<file path="src/rtl/decode_ctrl_pipe.sv">
// decode_ctrl_pipe
//   Registered RV32IM decode/control stage between ID and EX. Decodes id_instr into a 22-bit
//   control bundle, holds it in an ID/EX register with a valid/ready handshake, and keeps
//   M-extension ops in the stage for a configurable number of cycles.
//
// Ports
//   clk        in   core clock
//   rst_n      in   synchronous reset, active-low
//   id_valid   in   id_instr valid
//   id_instr   in   [31:0] instruction word
//   id_ready   out  stage can accept this cycle
//   flush      in   squash the held instruction (taken branch/jump from EX)
//   ex_ready   in   EX consumes the bundle
//   ex_valid   out  bundle valid for EX
//   ex_ctrl    out  [21:0] {div_sel,mul_sel,four_imm,pc_rd1,rd1,ui,memwrite,memctrl[2:0],
//                   destsrc,branch,jump,immsrc[2:0],alusrc,aluctrl[3:0],regwrite}
//   ex_illegal out  held instruction undecodable
//
// Configuration
//   RV32M_DIV_EN  when defined, DIV/DIVU/REM/REMU decode as M ops with DIV_CYCLES latency;
//                 otherwise funct7=0000001 with funct3[2]=1 is illegal and div_sel is tied 0.

module decode_ctrl_pipe #(
  parameter int unsigned MUL_CYCLES = 3,
  parameter int unsigned DIV_CYCLES = 33,
  parameter int unsigned CNT_W      = 6
) (
  input  logic        clk,
  input  logic        rst_n,
  input  logic        id_valid,
  input  logic [31:0] id_instr,
  output logic        id_ready,
  input  logic        flush,
  input  logic        ex_ready,
  output logic        ex_valid,
  output logic [21:0] ex_ctrl,
  output logic        ex_illegal
);

  localparam logic [6:0] OpcOp     = 7'b0110011;
  localparam logic [6:0] OpcOpImm  = 7'b0010011;
  localparam logic [6:0] OpcLoad   = 7'b0000011;
  localparam logic [6:0] OpcStore  = 7'b0100011;
  localparam logic [6:0] OpcBranch = 7'b1100011;
  localparam logic [6:0] OpcLui    = 7'b0110111;
  localparam logic [6:0] OpcAuipc  = 7'b0010111;
  localparam logic [6:0] OpcJal    = 7'b1101111;
  localparam logic [6:0] OpcJalr   = 7'b1100111;

  localparam logic [6:0] F7Base = 7'b0000000;
  localparam logic [6:0] F7Alt  = 7'b0100000;
  localparam logic [6:0] F7MulDiv = 7'b0000001;

  // Countdown preload: the bundle becomes visible when the counter reaches zero.
  localparam logic [CNT_W-1:0] MulLoad = CNT_W'(MUL_CYCLES - 1);
  localparam logic [CNT_W-1:0] DivLoad = CNT_W'(DIV_CYCLES - 1);

  logic [6:0] opcode;
  logic [2:0] f3;
  logic [6:0] f7;

  assign opcode = id_instr[6:0];
  assign f3     = id_instr[14:12];
  assign f7     = id_instr[31:25];

  // Register and immediate fields are resolved downstream, not here.
  logic unused_instr;
  assign unused_instr = ^{id_instr[24:15], id_instr[11:7]};

  // Decoded fields
  logic       div_sel, mul_sel, four_imm, pc_rd1, rd1, ui, memwrite;
  logic [2:0] memctrl;
  logic       destsrc, branch, jump;
  logic [2:0] immsrc;
  logic       alusrc;
  logic [3:0] aluctrl;
  logic       regwrite;
  logic       dec_illegal;

  logic [21:0]      dec_ctrl;
  logic [CNT_W-1:0] dec_cnt;

  always_comb begin
    div_sel     = 1'b0;
    mul_sel     = 1'b0;
    four_imm    = 1'b1;
    pc_rd1      = 1'b1;
    rd1         = 1'b1;
    ui          = 1'b1;
    memwrite    = 1'b0;
    memctrl     = f3;
    destsrc     = 1'b0;
    branch      = 1'b0;
    jump        = 1'b0;
    immsrc      = 3'd0;
    alusrc      = 1'b0;
    aluctrl     = 4'd0;
    regwrite    = 1'b1;
    dec_illegal = 1'b0;

    case (opcode)
      OpcOp: begin
        aluctrl = {id_instr[30], f3};
        if (f7 == F7MulDiv) begin
          mul_sel = 1'b1;
`ifdef RV32M_DIV_EN
          div_sel = f3[2];
`else
          // Divide/remainder encodings decode as illegal without RV32M_DIV_EN.
          if (f3[2]) dec_illegal = 1'b1;
`endif
        end else if (f7 != F7Base && f7 != F7Alt) begin
          dec_illegal = 1'b1;
        end
      end
      OpcOpImm: begin
        // Only the shift-right encoding uses bit 30 to pick arithmetic vs logical.
        aluctrl = {(f3 == 3'b101) ? id_instr[30] : 1'b0, f3};
        alusrc  = 1'b1;
      end
      OpcLoad: begin
        destsrc = 1'b1;
      end
      OpcStore: begin
        immsrc   = 3'd2;
        memwrite = 1'b1;
        regwrite = 1'b0;
      end
      OpcBranch: begin
        immsrc   = 3'd1;
        branch   = 1'b1;
        aluctrl  = {1'b0, f3};
        regwrite = 1'b0;
      end
      OpcLui: begin
        immsrc = 3'd3;
        ui     = 1'b0;
        rd1    = 1'b0;
      end
      OpcAuipc: begin
        immsrc = 3'd3;
        rd1    = 1'b0;
      end
      OpcJal: begin
        immsrc   = 3'd4;
        jump     = 1'b1;
        rd1      = 1'b0;
        four_imm = 1'b0;
      end
      OpcJalr: begin
        jump     = 1'b1;
        rd1      = 1'b0;
        pc_rd1   = 1'b0;
        four_imm = 1'b0;
      end
      default: begin
        dec_illegal = 1'b1;
      end
    endcase
  end

  always_comb begin
    if (dec_illegal) begin
      dec_ctrl = '0;
      dec_cnt  = '0;
    end else begin
      dec_ctrl = {div_sel, mul_sel, four_imm, pc_rd1, rd1, ui, memwrite, memctrl, destsrc,
                  branch, jump, immsrc, alusrc, aluctrl, regwrite};
      if (mul_sel) dec_cnt = div_sel ? DivLoad : MulLoad;
      else         dec_cnt = '0;
    end
  end

  // ID/EX holding register
  logic             full_q;
  logic [CNT_W-1:0] cnt_q;
  logic [21:0]      ctrl_q;
  logic             illegal_q;

  logic accept;
  logic consume;

  assign ex_valid   = full_q && (cnt_q == '0);
  assign consume    = ex_valid && ex_ready;
  assign id_ready   = !full_q || consume;
  assign accept     = id_valid && id_ready && !flush;
  assign ex_ctrl    = ctrl_q;
  assign ex_illegal = illegal_q;

  // Priority: reset, flush, accept, consume, countdown. While counting, ex_valid is low so
  // neither accept nor consume can fire.
  always_ff @(posedge clk) begin
    if (!rst_n) begin
      full_q    <= 1'b0;
      cnt_q     <= '0;
      ctrl_q    <= '0;
      illegal_q <= 1'b0;
    end else if (flush) begin
      full_q <= 1'b0;
      cnt_q  <= '0;
    end else if (accept) begin
      full_q    <= 1'b1;
      cnt_q     <= dec_cnt;
      ctrl_q    <= dec_ctrl;
      illegal_q <= dec_illegal;
    end else if (consume) begin
      full_q <= 1'b0;
    end else if (cnt_q != '0) begin
      cnt_q <= cnt_q - 1'b1;
    end
  end

endmodule

</file>
<file path="config.mk">
export PLATFORM = asap7
export DESIGN_NAME = decode_ctrl_pipe
export DESIGN_NICKNAME = d
export VERILOG_FILES = /design/src/rtl/decode_ctrl_pipe.sv
export SDC_FILE = /design/constraint.sdc
export NUM_CORES = 1
export LEC_CHECK = 0
export ABC_AREA = 1
export BUFFER_PORTS_ARGS = -buffer_cell BUFx2_ASAP7_75t_R
export CAP_MARGIN = 20
export CORE_ASPECT_RATIO = 0.9
export CORE_MARGIN = 1
export CORE_UTILIZATION = 47
export CORNER = TC
export DETAILED_ROUTE_END_ITERATION = 7
export PLACE_DENSITY = 0.73
export SYNTH_ARGS = -nofsm -noshare
export SYNTH_HDL_FRONTEND = slang
export SYNTH_SLANG_ARGS = --single-unit
</file>
<file path="constraint.sdc">
# times in ps, capacitances in fF
create_clock -name clk -period 260 [get_ports clk]
set_clock_uncertainty 5 [all_clocks]
set_input_delay 13 -clock clk [delete_from_list [all_inputs] [get_ports clk]]
set_output_delay 13 -clock clk [all_outputs]
set_load 1 [all_outputs]
</file>
==> results of run 1 <==
## placed cells by master, fill, tap and decap left out, drive strengths merged, types with 3 or more instances in the layout
master / instances
AND3: 7
INV: 47
NOR3: 3
NOR2: 25
NAND2: 37
AOI21: 24
OAI21: 5
OA21: 4
NAND3: 12
AND4: 3
AOI211: 3
BUF: 85
DFFHQN: 29
AO21: 3
## power groups by stage
stage,sequential (W),combinational (W),clock (W)
global placement,0.000142,0.0000489,0
detailed placement,0.000142,0.0000492,0
CTS,0.000136,0.0000521,0.000102
global route,0.000136,0.0000568,0.000106
floorplan,0.000142,0.0000341,0
finish,0.000136,0.0000542,0.000100
## worst min-delay path, cell delays in order
cell     delay, ps
BUFx2           15
BUFx2           20
NAND3x1         18
AOI21x1          9
## logic make-up (layout without fill, tap and decap cells)
kind of cell	count (synthesis)	after routing	share of synthesized area, %
AO/OA/AOI/OAI	39	39	17.75
XOR/XNOR	2	2	1.244
buffers and inverters	55	132	11.70
flip-flops	29	29	32.79
other	1	1	0.1696
AND/OR/NAND/NOR	92	92	36.35
## cell type report
cell class                      instances  area [um2]
Tie cell                                1     0.04374
Timing Repair Buffer                   77       6.226
Fill cell                             284       18.97
Clock buffer                            8      0.8456
Tap cell                               50       1.458
Multi-Input combinational cell        133       14.39
Sequential cell                        29       8.456
Inverter                               47       2.100
## stage by stage
step,hold slack [ps],worst slack (ps),TNS (ps)
after floorplan,8.461,-1.252,-11.55
after global placement,34.68,0.1464,0
after detailed placement,34.99,-2.127,-10.67
after CTS,2.435,1.080,0
after global routing,2.000,-6.363,-66.13
final,3.976,4.407,0
## state kept, by name, summed over array words and instances (netlist names)
name	flops
ex_illegal	1
ex_ctrl	21
full_q	1
cnt_q	6
## routing by layer
layer  global-route usage (%)  up-vias  share of wire [%]
M1                          -      820                  -
M2                      14.43      967                 44
M3                      11.93       79                 43
M4                      3.182       25                8.4
M5                      2.797        0                4.5
M6                          0        0                  0
M7                          0        -                  0
## worst paths after layout
path / from / slack, ps / cells past startpoint / endpoint
max: cnt_q[3] / 4 / 8 / ex_ctrl[2]
min: id_instr[12] / 4 / 4 / ex_ctrl[12]
max reg2reg: cnt_q[3] / 4 / 8 / ex_ctrl[2]
min reg2reg: ex_ctrl[15] / 48 / 1 / ex_ctrl[15]
## repair_timing
item	CTS	global route
hold buffers	9	0
endpoints found under the hold margin	12	0
endpoints found under the setup margin	4	23
cloned	0	1
setup buffers	3	5
pin swaps	3	8
resized for setup	0	6
==> flow_summary_export.csv, run 1 <==
group,metric,value,unit
sta,grt_setup_unrepaired,"yes",
pwr,cellLeakagePower,30.30,nW
pwr,power_frac_clock,34.5,%
placed_design,place_area,31.10,um2
clock_tree,cts.sinks,29,
drt,ant_nets,0,
clock_tree,path_clk_slew,30,ps
sta,max_freq,3912,MHz
pwr,p_comb_share,18.6,%
setup_path,critPathRequiredTime,291,ps
logic_synthesis,synth.yosys.seq_area_share,32.79,%
pwr,intPower,0.0002131,W
sta,setup_viol,0,
pwr,power_frac_seq,46.8,%
sta,finalCritPeriodShare,98.31,%
global_routing,grt_first_pass_wirelength,739,um
finish,finalInstanceArea,33.52,um2
finish,syn_to_final_growth,29.96,%
status,status,"completed",
drt,drt-total-wl,442,um
logic_synthesis,ys_warn_count,1,
pwr,netSwitchingPower,0.00007763,W
pwr,power_density,8676,mW/mm2
clock_tree,htree_levels,2,
clock_tree,cts_tree,"built",
finish,final_cells,345,
logic_synthesis,avgSynthCellArea,0.1183,um2
finish,diodes,0,
floorplan,die_y,9.027,um
clock_tree,clockBufferDepth,2,
placed_design,dp_cells,319,
setup_path,critPathMaxFanout,4,
logic_synthesis,yosys-top-cells-count,"46 x INVx1, 34 x NAND2x1, 29 x DFFHQNx1",
setup_path,cpMaxStageDelayCell,"DFFHQNx1",
worst_hold_path,hold_class,"primary input to flop",
floorplan,die_area,88.54,um2
logic_synthesis,syn_nets,255,
setup_path,worst-setup-path-type,"flop to flop",
clock_tree,clk_latency,50,ps
setup_path,critPathLaunchType,"flop",
drt,drt_iter0_drc,14,
setup_path,endpoint_kind,"flop",
finish,nets,331,
logic_synthesis,synthMostInstantiatedCell,"INVx1",
floorplan,placementRows,25,
logic_synthesis,synthTopCellsByArea,"DFFHQNx1 33%, NAND2x1 12%, AOI21x1 11%",
logic_synthesis,syn_inst,218,
setup_path,crit_buf_inv,1,
sta,slew_headroom,68.30,%
drt,viasPerCell,5.481,
drt,vias,1891,
floorplan,die_w,9.808,um
drt,wl_m3,190,um
job,cap_violations,0,
clock_tree,cts_buffers,5,
sta,final_max_slew_viol_count,0,
drt,wl_m4,37,um
sta,worst_pin_slew,101.4,ps
setup_path,max_stage_delay,62,ps
logic_synthesis,synth_top_area_share,32.79,%
placed_design,port_buffers,45,
finish,utilization,63.86,%
global_routing,grt_pass1_vias,1807,
floorplan,coreArea,52.49,um2
logic_synthesis,ys_types,23,
drt,wl_m2,193,um
logic_synthesis,yosys.area.top_type,"DFFHQNx1",
sta,fin_crit,255.6,ps
setup_path,crit_arrival,287,ps
pwr,max-vdd-ir-drop,0.002186,V
floorplan,io_pins,62,
drt,dr.pass1.iters,2,
setup_path,cp_cell_sequence,"NAND2x1 > NOR3x1 > AOI21x1 > NOR2x1 > NAND2x2 > BUFx3 > NAND2x1 > AOI21x1",
global_routing,overflow,0,
setup_path,critPathTopFamily,"simple AND/OR/NAND/NOR gates",
logic_synthesis,synthArstFlopShare,0,%
drt,wl_per_cell,1.281,um
global_routing,grt_max_degree,14,
sta,final_hold_viol_count,0,
placed_design,routabilityCongestion,0.5180,
floorplan,start_util,49.14,%
placed_design,hpwl,359.4,um
logic_synthesis,synth_area,25.79,um2
finish,drive_gt1_share,34.92,%
logic_synthesis,synth_flop_cell,"DFFHQNx1",
drt,drc,0,
logic_synthesis,ys_ff_latch,29,
pwr,switching_share,26.70,%
pwr,power,0.0002908,W
clock_tree,cts_root_buf,"BUFx2",
global_routing,grt_usage,6.600,%
No activity file was read; power rests on OpenSTA's default activity.
==> run 2, diff against run 1 <==
clock period = 210 ps   (was 260 ps; I/O delays follow)
==> run 2 against run 1 <==
- the flow now finishes with violations (setup timing)
- non-clock buffer count rose by 29
- first-iteration DRC count fell by 79%
- worst hold slack got worse by 1.7 ps
- critical path type unchanged
- largest cell class unchanged
- largest power group unchanged
- highest routed layer unchanged
==> flow_summary_export.csv, run 2 (synthesis gave the netlist of run 1 again) <==
group,metric,value,unit
status,status,"finished with violations",
status,violations,"setup timing",
pwr,switching_share,27.02,%
pwr,intPower,0.0002754,W
setup_path,rr_worst_depth,8,
sta,max_freq,3862,MHz
clock_tree,cts.sinks,29,
pwr,power_frac_seq,44.7,%
global_routing,grt_first_pass_wirelength,822,um
finish,layout_commonest_cell,"BUFx2",
setup_path,crit_arrival,291,ps
global_routing,grt_usage,7.272,%
placed_design,hpwl,393.7,um
global_routing,grt_pass1_vias,1956,
clock_tree,path_clk_slew,29,ps
floorplan,start_util,49.14,%
setup_path,critPathMaxFanout,7,
finish,mostFrequentLayoutCells,"59 x BUFx2, 43 x INVx1, 43 x BUFx3",
worst_hold_path,worstHoldStart,"flush",
pwr,power_frac_clock,33.3,%
sta,timing.final.ws_setup,-48.96,ps
setup_path,r2r-end,"ex_ctrl[8]",
sta,slew_headroom,80.19,%
setup_path,reg2reg_slack,-49,ps
setup_path,endpoint_kind,"flop",
job,cap_violations,0,
drt,vias,1994,
pwr,power,0.0003774,W
worst_hold_path,hold_class,"primary input to flop",
finish,drive_gt1_share,42.59,%
drt,wl_per_cell,1.316,um
drt,dr.pass1.iters,3,
placed_design,routabilityCongestion,0.5275,
sta,worst_pin_slew,63.39,ps
sta,fin_crit,259.0,ps
sta,grt_setup_unrepaired,"yes",
clock_tree,clockBufferDepth,2,
clock_tree,htree_levels,2,
sta,final_hold_viol_count,0,
finish,nets,360,
clock_tree,clk_latency,50,ps
setup_path,rr_startpoint,"cnt_q[4]",
finish,largest_reg_flops,21,
drt,drc,0,
pwr,netSwitchingPower,0.0001020,W
floorplan,die_w,9.808,um
clock_tree,cts_root_buf,"BUFx2",
setup_path,startpoint,"cnt_q[4]",
drt,viasPerCell,5.332,
setup_path,critPathLaunchType,"flop",
placed_design,dp_cells,349,
floorplan,io_pins,62,
worst_hold_path,hold_depth,4,
clock_tree,cts_buffers,5,
floorplan,coreArea,52.49,um2
sta,setup_viol,30,
sta,holdWs,2.317,ps
floorplan,die_area,88.54,um2
drt,drt-total-wl,492,um
global_routing,overflow,0,
floorplan,die_y,9.027,um
drt,drt_iter0_drc,3,
drt,wl_m2,192,um
finish,diodes,0,
placed_design,port_buffers,45,
drt,wl_m4,41,um
placed_design,place_area,33.96,um2
pwr,max-vdd-ir-drop,0.002984,V
finish,syn_to_final_growth,42.85,%
floorplan,placementRows,25,
sta,final_max_slew_viol_count,0,
sta,finalCritPeriodShare,123.3,%
finish,final_cells,374,
worst_hold_path,holdPathEnd,"cnt_q[1]",
setup_path,worst-setup-path-type,"flop to flop",
pwr,p_comb_share,22.0,%
clock_tree,cts_tree,"built",
setup_path,critPathRequiredTime,242,ps
finish,finalInstanceArea,36.84,um2
pwr,power_density,10240,mW/mm2
pwr,cellLeakagePower,36.08,nW
global_routing,grt_max_degree,15,
drt,wl_m3,233,um
drt,ant_nets,0,
-- run 2: cell types whose count changed in the layout (fill, tap and decap cells not counted), sizes merged --
| cell | delta |
|---|---|
| BUF | +29 |
-- run 2: worst max-delay path by stage --
stage | endpoint | slack, ps
floorplan | ex_ctrl[11] | -51
CTS | ex_ctrl[20] | -47
global placement | cnt_q[4] | -46
detailed placement | cnt_q[4] | -50
global route | ex_ctrl[12] | -56
finish | ex_ctrl[8] | -49
-- run 2: through the flow --
| stage | utilization [%] | TNS (ps) | setup slack (ps) |
|---|---|---|---|
| after floorplan | - | -1236 | -51.25 |
| after global placement | 64.69 | -1010 | -45.50 |
| after detailed placement | 64.69 | -1106 | -49.52 |
| after CTS | 68.28 | -1189 | -46.93 |
| after global routing | 70.19 | -1445 | -55.72 |
| final | 70.19 | -1229 | -48.96 |
-- run 2: metal layers --
metal / GRT usage (%) / vias to the layer above / share of wire, %
M7: 0 / - / 0
M6: 0 / 0 / 0
M5: 3.047 / 0 / 5.1
M4: 3.182 / 34 / 8.3
M3: 14.51 / 78 / 47
M2: 14.70 / 1004 / 39
M1: - / 878 / -
-- run 2: critical path: stages, from the launching register on --
cell and delay (ps):
DFFHQNx1 61, NAND2x1 27, NOR3x1 23, AOI21x1 25, NOR2x1 26, NAND2x2 22
BUFx6f 28, NAND2x1 13, AOI21x1 12
-- run 2: power by group through the flow --
stage | registers, W | clock network, W | logic, W
6_report | 0.000169 | 0.000126 | 0.0000831
5_1_grt | 0.000169 | 0.000133 | 0.0000868
4_1_cts | 0.000169 | 0.000128 | 0.0000772
3_5_place_dp | 0.000176 | 0 | 0.0000729
3_3_place_gp | 0.000176 | 0 | 0.0000724
2_1_floorplan | 0.000176 | 0 | 0.0000422
-- run 2: layout make-up --
cell class	count	area [um2]
Tap cell	50	1.458
Multi-Input combinational cell	133	14.68
Clock buffer	8	0.8456
Inverter	47	2.158
Sequential cell	29	8.456
Fill cell	286	15.64
Timing Repair Buffer	106	9.200
Tie cell	1	0.04374
-- run 2: repair_timing --
item                                   in CTS  in global routing
endpoints found under the hold margin      11                  1
hold buffers                                9                  1
cloned                                      0                  1
setup endpoints to repair                  30                 30
pin swaps                                   4                 10
gates resized for setup                     8                 12
setup buffers                               1                  5
==> run 3, diff against run 2 <==
==> constraint.sdc (replaced) <==
# times in ps, capacitances in fF
create_clock -name clk -period 210 [get_ports clk]
set_clock_uncertainty 5 [all_clocks]
set_input_delay 42 -clock clk [delete_from_list [all_inputs] [get_ports clk]]
set_output_delay 42 -clock clk [all_outputs]
set_load 1 [all_outputs]
==> run 3 against run 2 <==
- the flow still finishes with violations (setup timing)
- count of clock-buffer cells in the layout unchanged
- final area up 1.0%
- critical path depth down 2
- highest routed layer unchanged
==> flow_summary_export.csv, run 3 (synthesis gave the netlist of run 1 again) <==
group,metric,value,unit
sta,final_hold_viol_count,0,
setup_path,endpoint_kind,"output port",
finish,mostFrequentLayoutCells,"49 x BUFx2, 48 x BUFx3, 43 x INVx1",
global_routing,grt_usage,7.236,%
drt,drc,0,
clock_tree,htree_levels,2,
sta,worst_pin_slew,53.68,ps
finish,syn_to_final_growth,44.32,%
clock_tree,clockBufferDepth,2,
drt,ant_nets,0,
clock_tree,path_clk_slew,29,ps
setup_path,worst-setup-path-type,"flop to output port",
finish,layout_commonest_cell,"BUFx2",
clock_tree,cts_tree,"built",
finish,final_cells,369,
global_routing,grt_first_pass_wirelength,821,um
setup_path,critPathRequiredTime,163,ps
drt,dr.pass1.iters,3,
drt,drt_iter0_drc,16,
floorplan,die_w,9.808,um
finish,fillers,281,
global_routing,grt_max_degree,19,
finish,finalInstanceArea,37.22,um2
placed_design,port_buffers,45,
global_routing,overflow,0,
finish,utilization,70.92,%
finish,drive_gt1_share,45.77,%
sta,grt_setup_unrepaired,"yes",
setup_path,critPathLaunchType,"flop",
placed_design,place_area,34.16,um2
clock_tree,clk_latency,50,ps
setup_path,crit_arrival,224,ps
finish,regArea,8.456,um2
drt,wl_per_cell,1.249,um
sta,finalCritPeriodShare,129.1,%
finish,largest_reg_flops,21,
floorplan,die_y,9.027,um
floorplan,die_area,88.54,um2
job,cap_violations,0,
sta,holdWs,7.600,ps
worst_hold_path,hold_class,"primary input to flop",
global_routing,grt_pass1_vias,1941,
clock_tree,cts_buffers,5,
drt,vias,1960,
drt,viasPerCell,5.312,
placed_design,hpwl,382.3,um
sta,slew_headroom,83.23,%
finish,diodes,0,
floorplan,coreArea,52.49,um2
pwr,max-vdd-ir-drop,0.003796,V
floorplan,start_util,49.14,%
pwr,power_density,10090,mW/mm2
placed_design,routabilityCongestion,0.5185,
floorplan,placementRows,25,
finish,multi_input_area,15.51,um2
pwr,cellLeakagePower,37.05,nW
finish,nets,355,
setup_path,critPathMaxFanout,2,
sta,fin_crit,271.1,ps
clock_tree,cts.sinks,29,
sta,tns,-1518,ps
sta,setup_viol,30,
status,status,"finished with violations",
floorplan,io_pins,62,
sta,timing.final.ws_setup,-61.09,ps
clock_tree,cts_root_buf,"BUFx2",
sta,final_max_slew_viol_count,0,
status,violations,"setup timing",
sta,max_freq,3689,MHz
placed_design,dp_cells,352,
drt,drt-total-wl,461,um
## run 3: changes by cell type in the layout (fill, tap and decap cells not counted), sizes merged
cell,previous run,this run
BUF,114,109
## run 3: layout make-up
type | count | area share [%]
Tie cell | 1 | 0.1175
Inverter | 47 | 5.758
Multi-Input combinational cell | 133 | 41.68
Tap cell | 50 | 3.917
Timing Repair Buffer | 101 | 23.54
Clock buffer | 8 | 2.272
Sequential cell | 29 | 22.72
## run 3: final timing paths
| kind | cells past startpoint | slack (ps) | endpoint | from |
|---|---|---|---|---|
| worst max-delay path | 6 | -61 | id_ready | cnt_q[4] |
| worst min-delay path | 2 | 8 | full_q | id_valid |
| worst max register to register | 9 | -60 | ex_ctrl[8] | cnt_q[4] |
| worst min register to register | 1 | 47 | ex_ctrl[11] | ex_ctrl[11] |
## run 3: power by group
group | total (W) | leakage (nW) | internal, W | switching (W)
clock network | 0.000125 | 1.02 | 0.0000684 | 0.0000567
registers | 0.000169 | 6.39 | 0.000167 | 0.00000179
logic | 0.0000820 | 29.6 | 0.0000380 | 0.0000440
total | 0.000376 | 37.1 | 0.000273 | 0.000102
## run 3: repair_timing
item	CTS	global route
cloned	2	0
endpoints found under the setup margin	30	30
gates resized for setup	34	0
hold endpoints to repair	0	0
pin swaps	10	4
setup buffers	7	1
hold buffers	0	0
## run 3: metal layers
layer	up-vias	track usage (%)	wire, um
M3	82	13.77	209
M6	0	0	0
M5	0	3.596	31
M1	867	-	-
M4	32	2.727	37
M2	979	15.28	183
M7	-	0	0
## run 3: metrics by stage
stage,total power (W),setup slack (ps)
floorplan,0.0002179,-51.25
global placement,0.0002475,-43.82
detailed placement,0.0002479,-50.29
CTS,0.0003776,-57.78
global route,0.0003860,-70.60
finish,0.0003757,-61.09
## run 3: worst max-delay path, cell delays in order, from the launching register on
cell and delay, ps:
DFFHQNx1 60, NAND2x1 22, NOR3x1 25, AOI21x1 20
BUFx3 23, INVx2 6, BUFx3 16
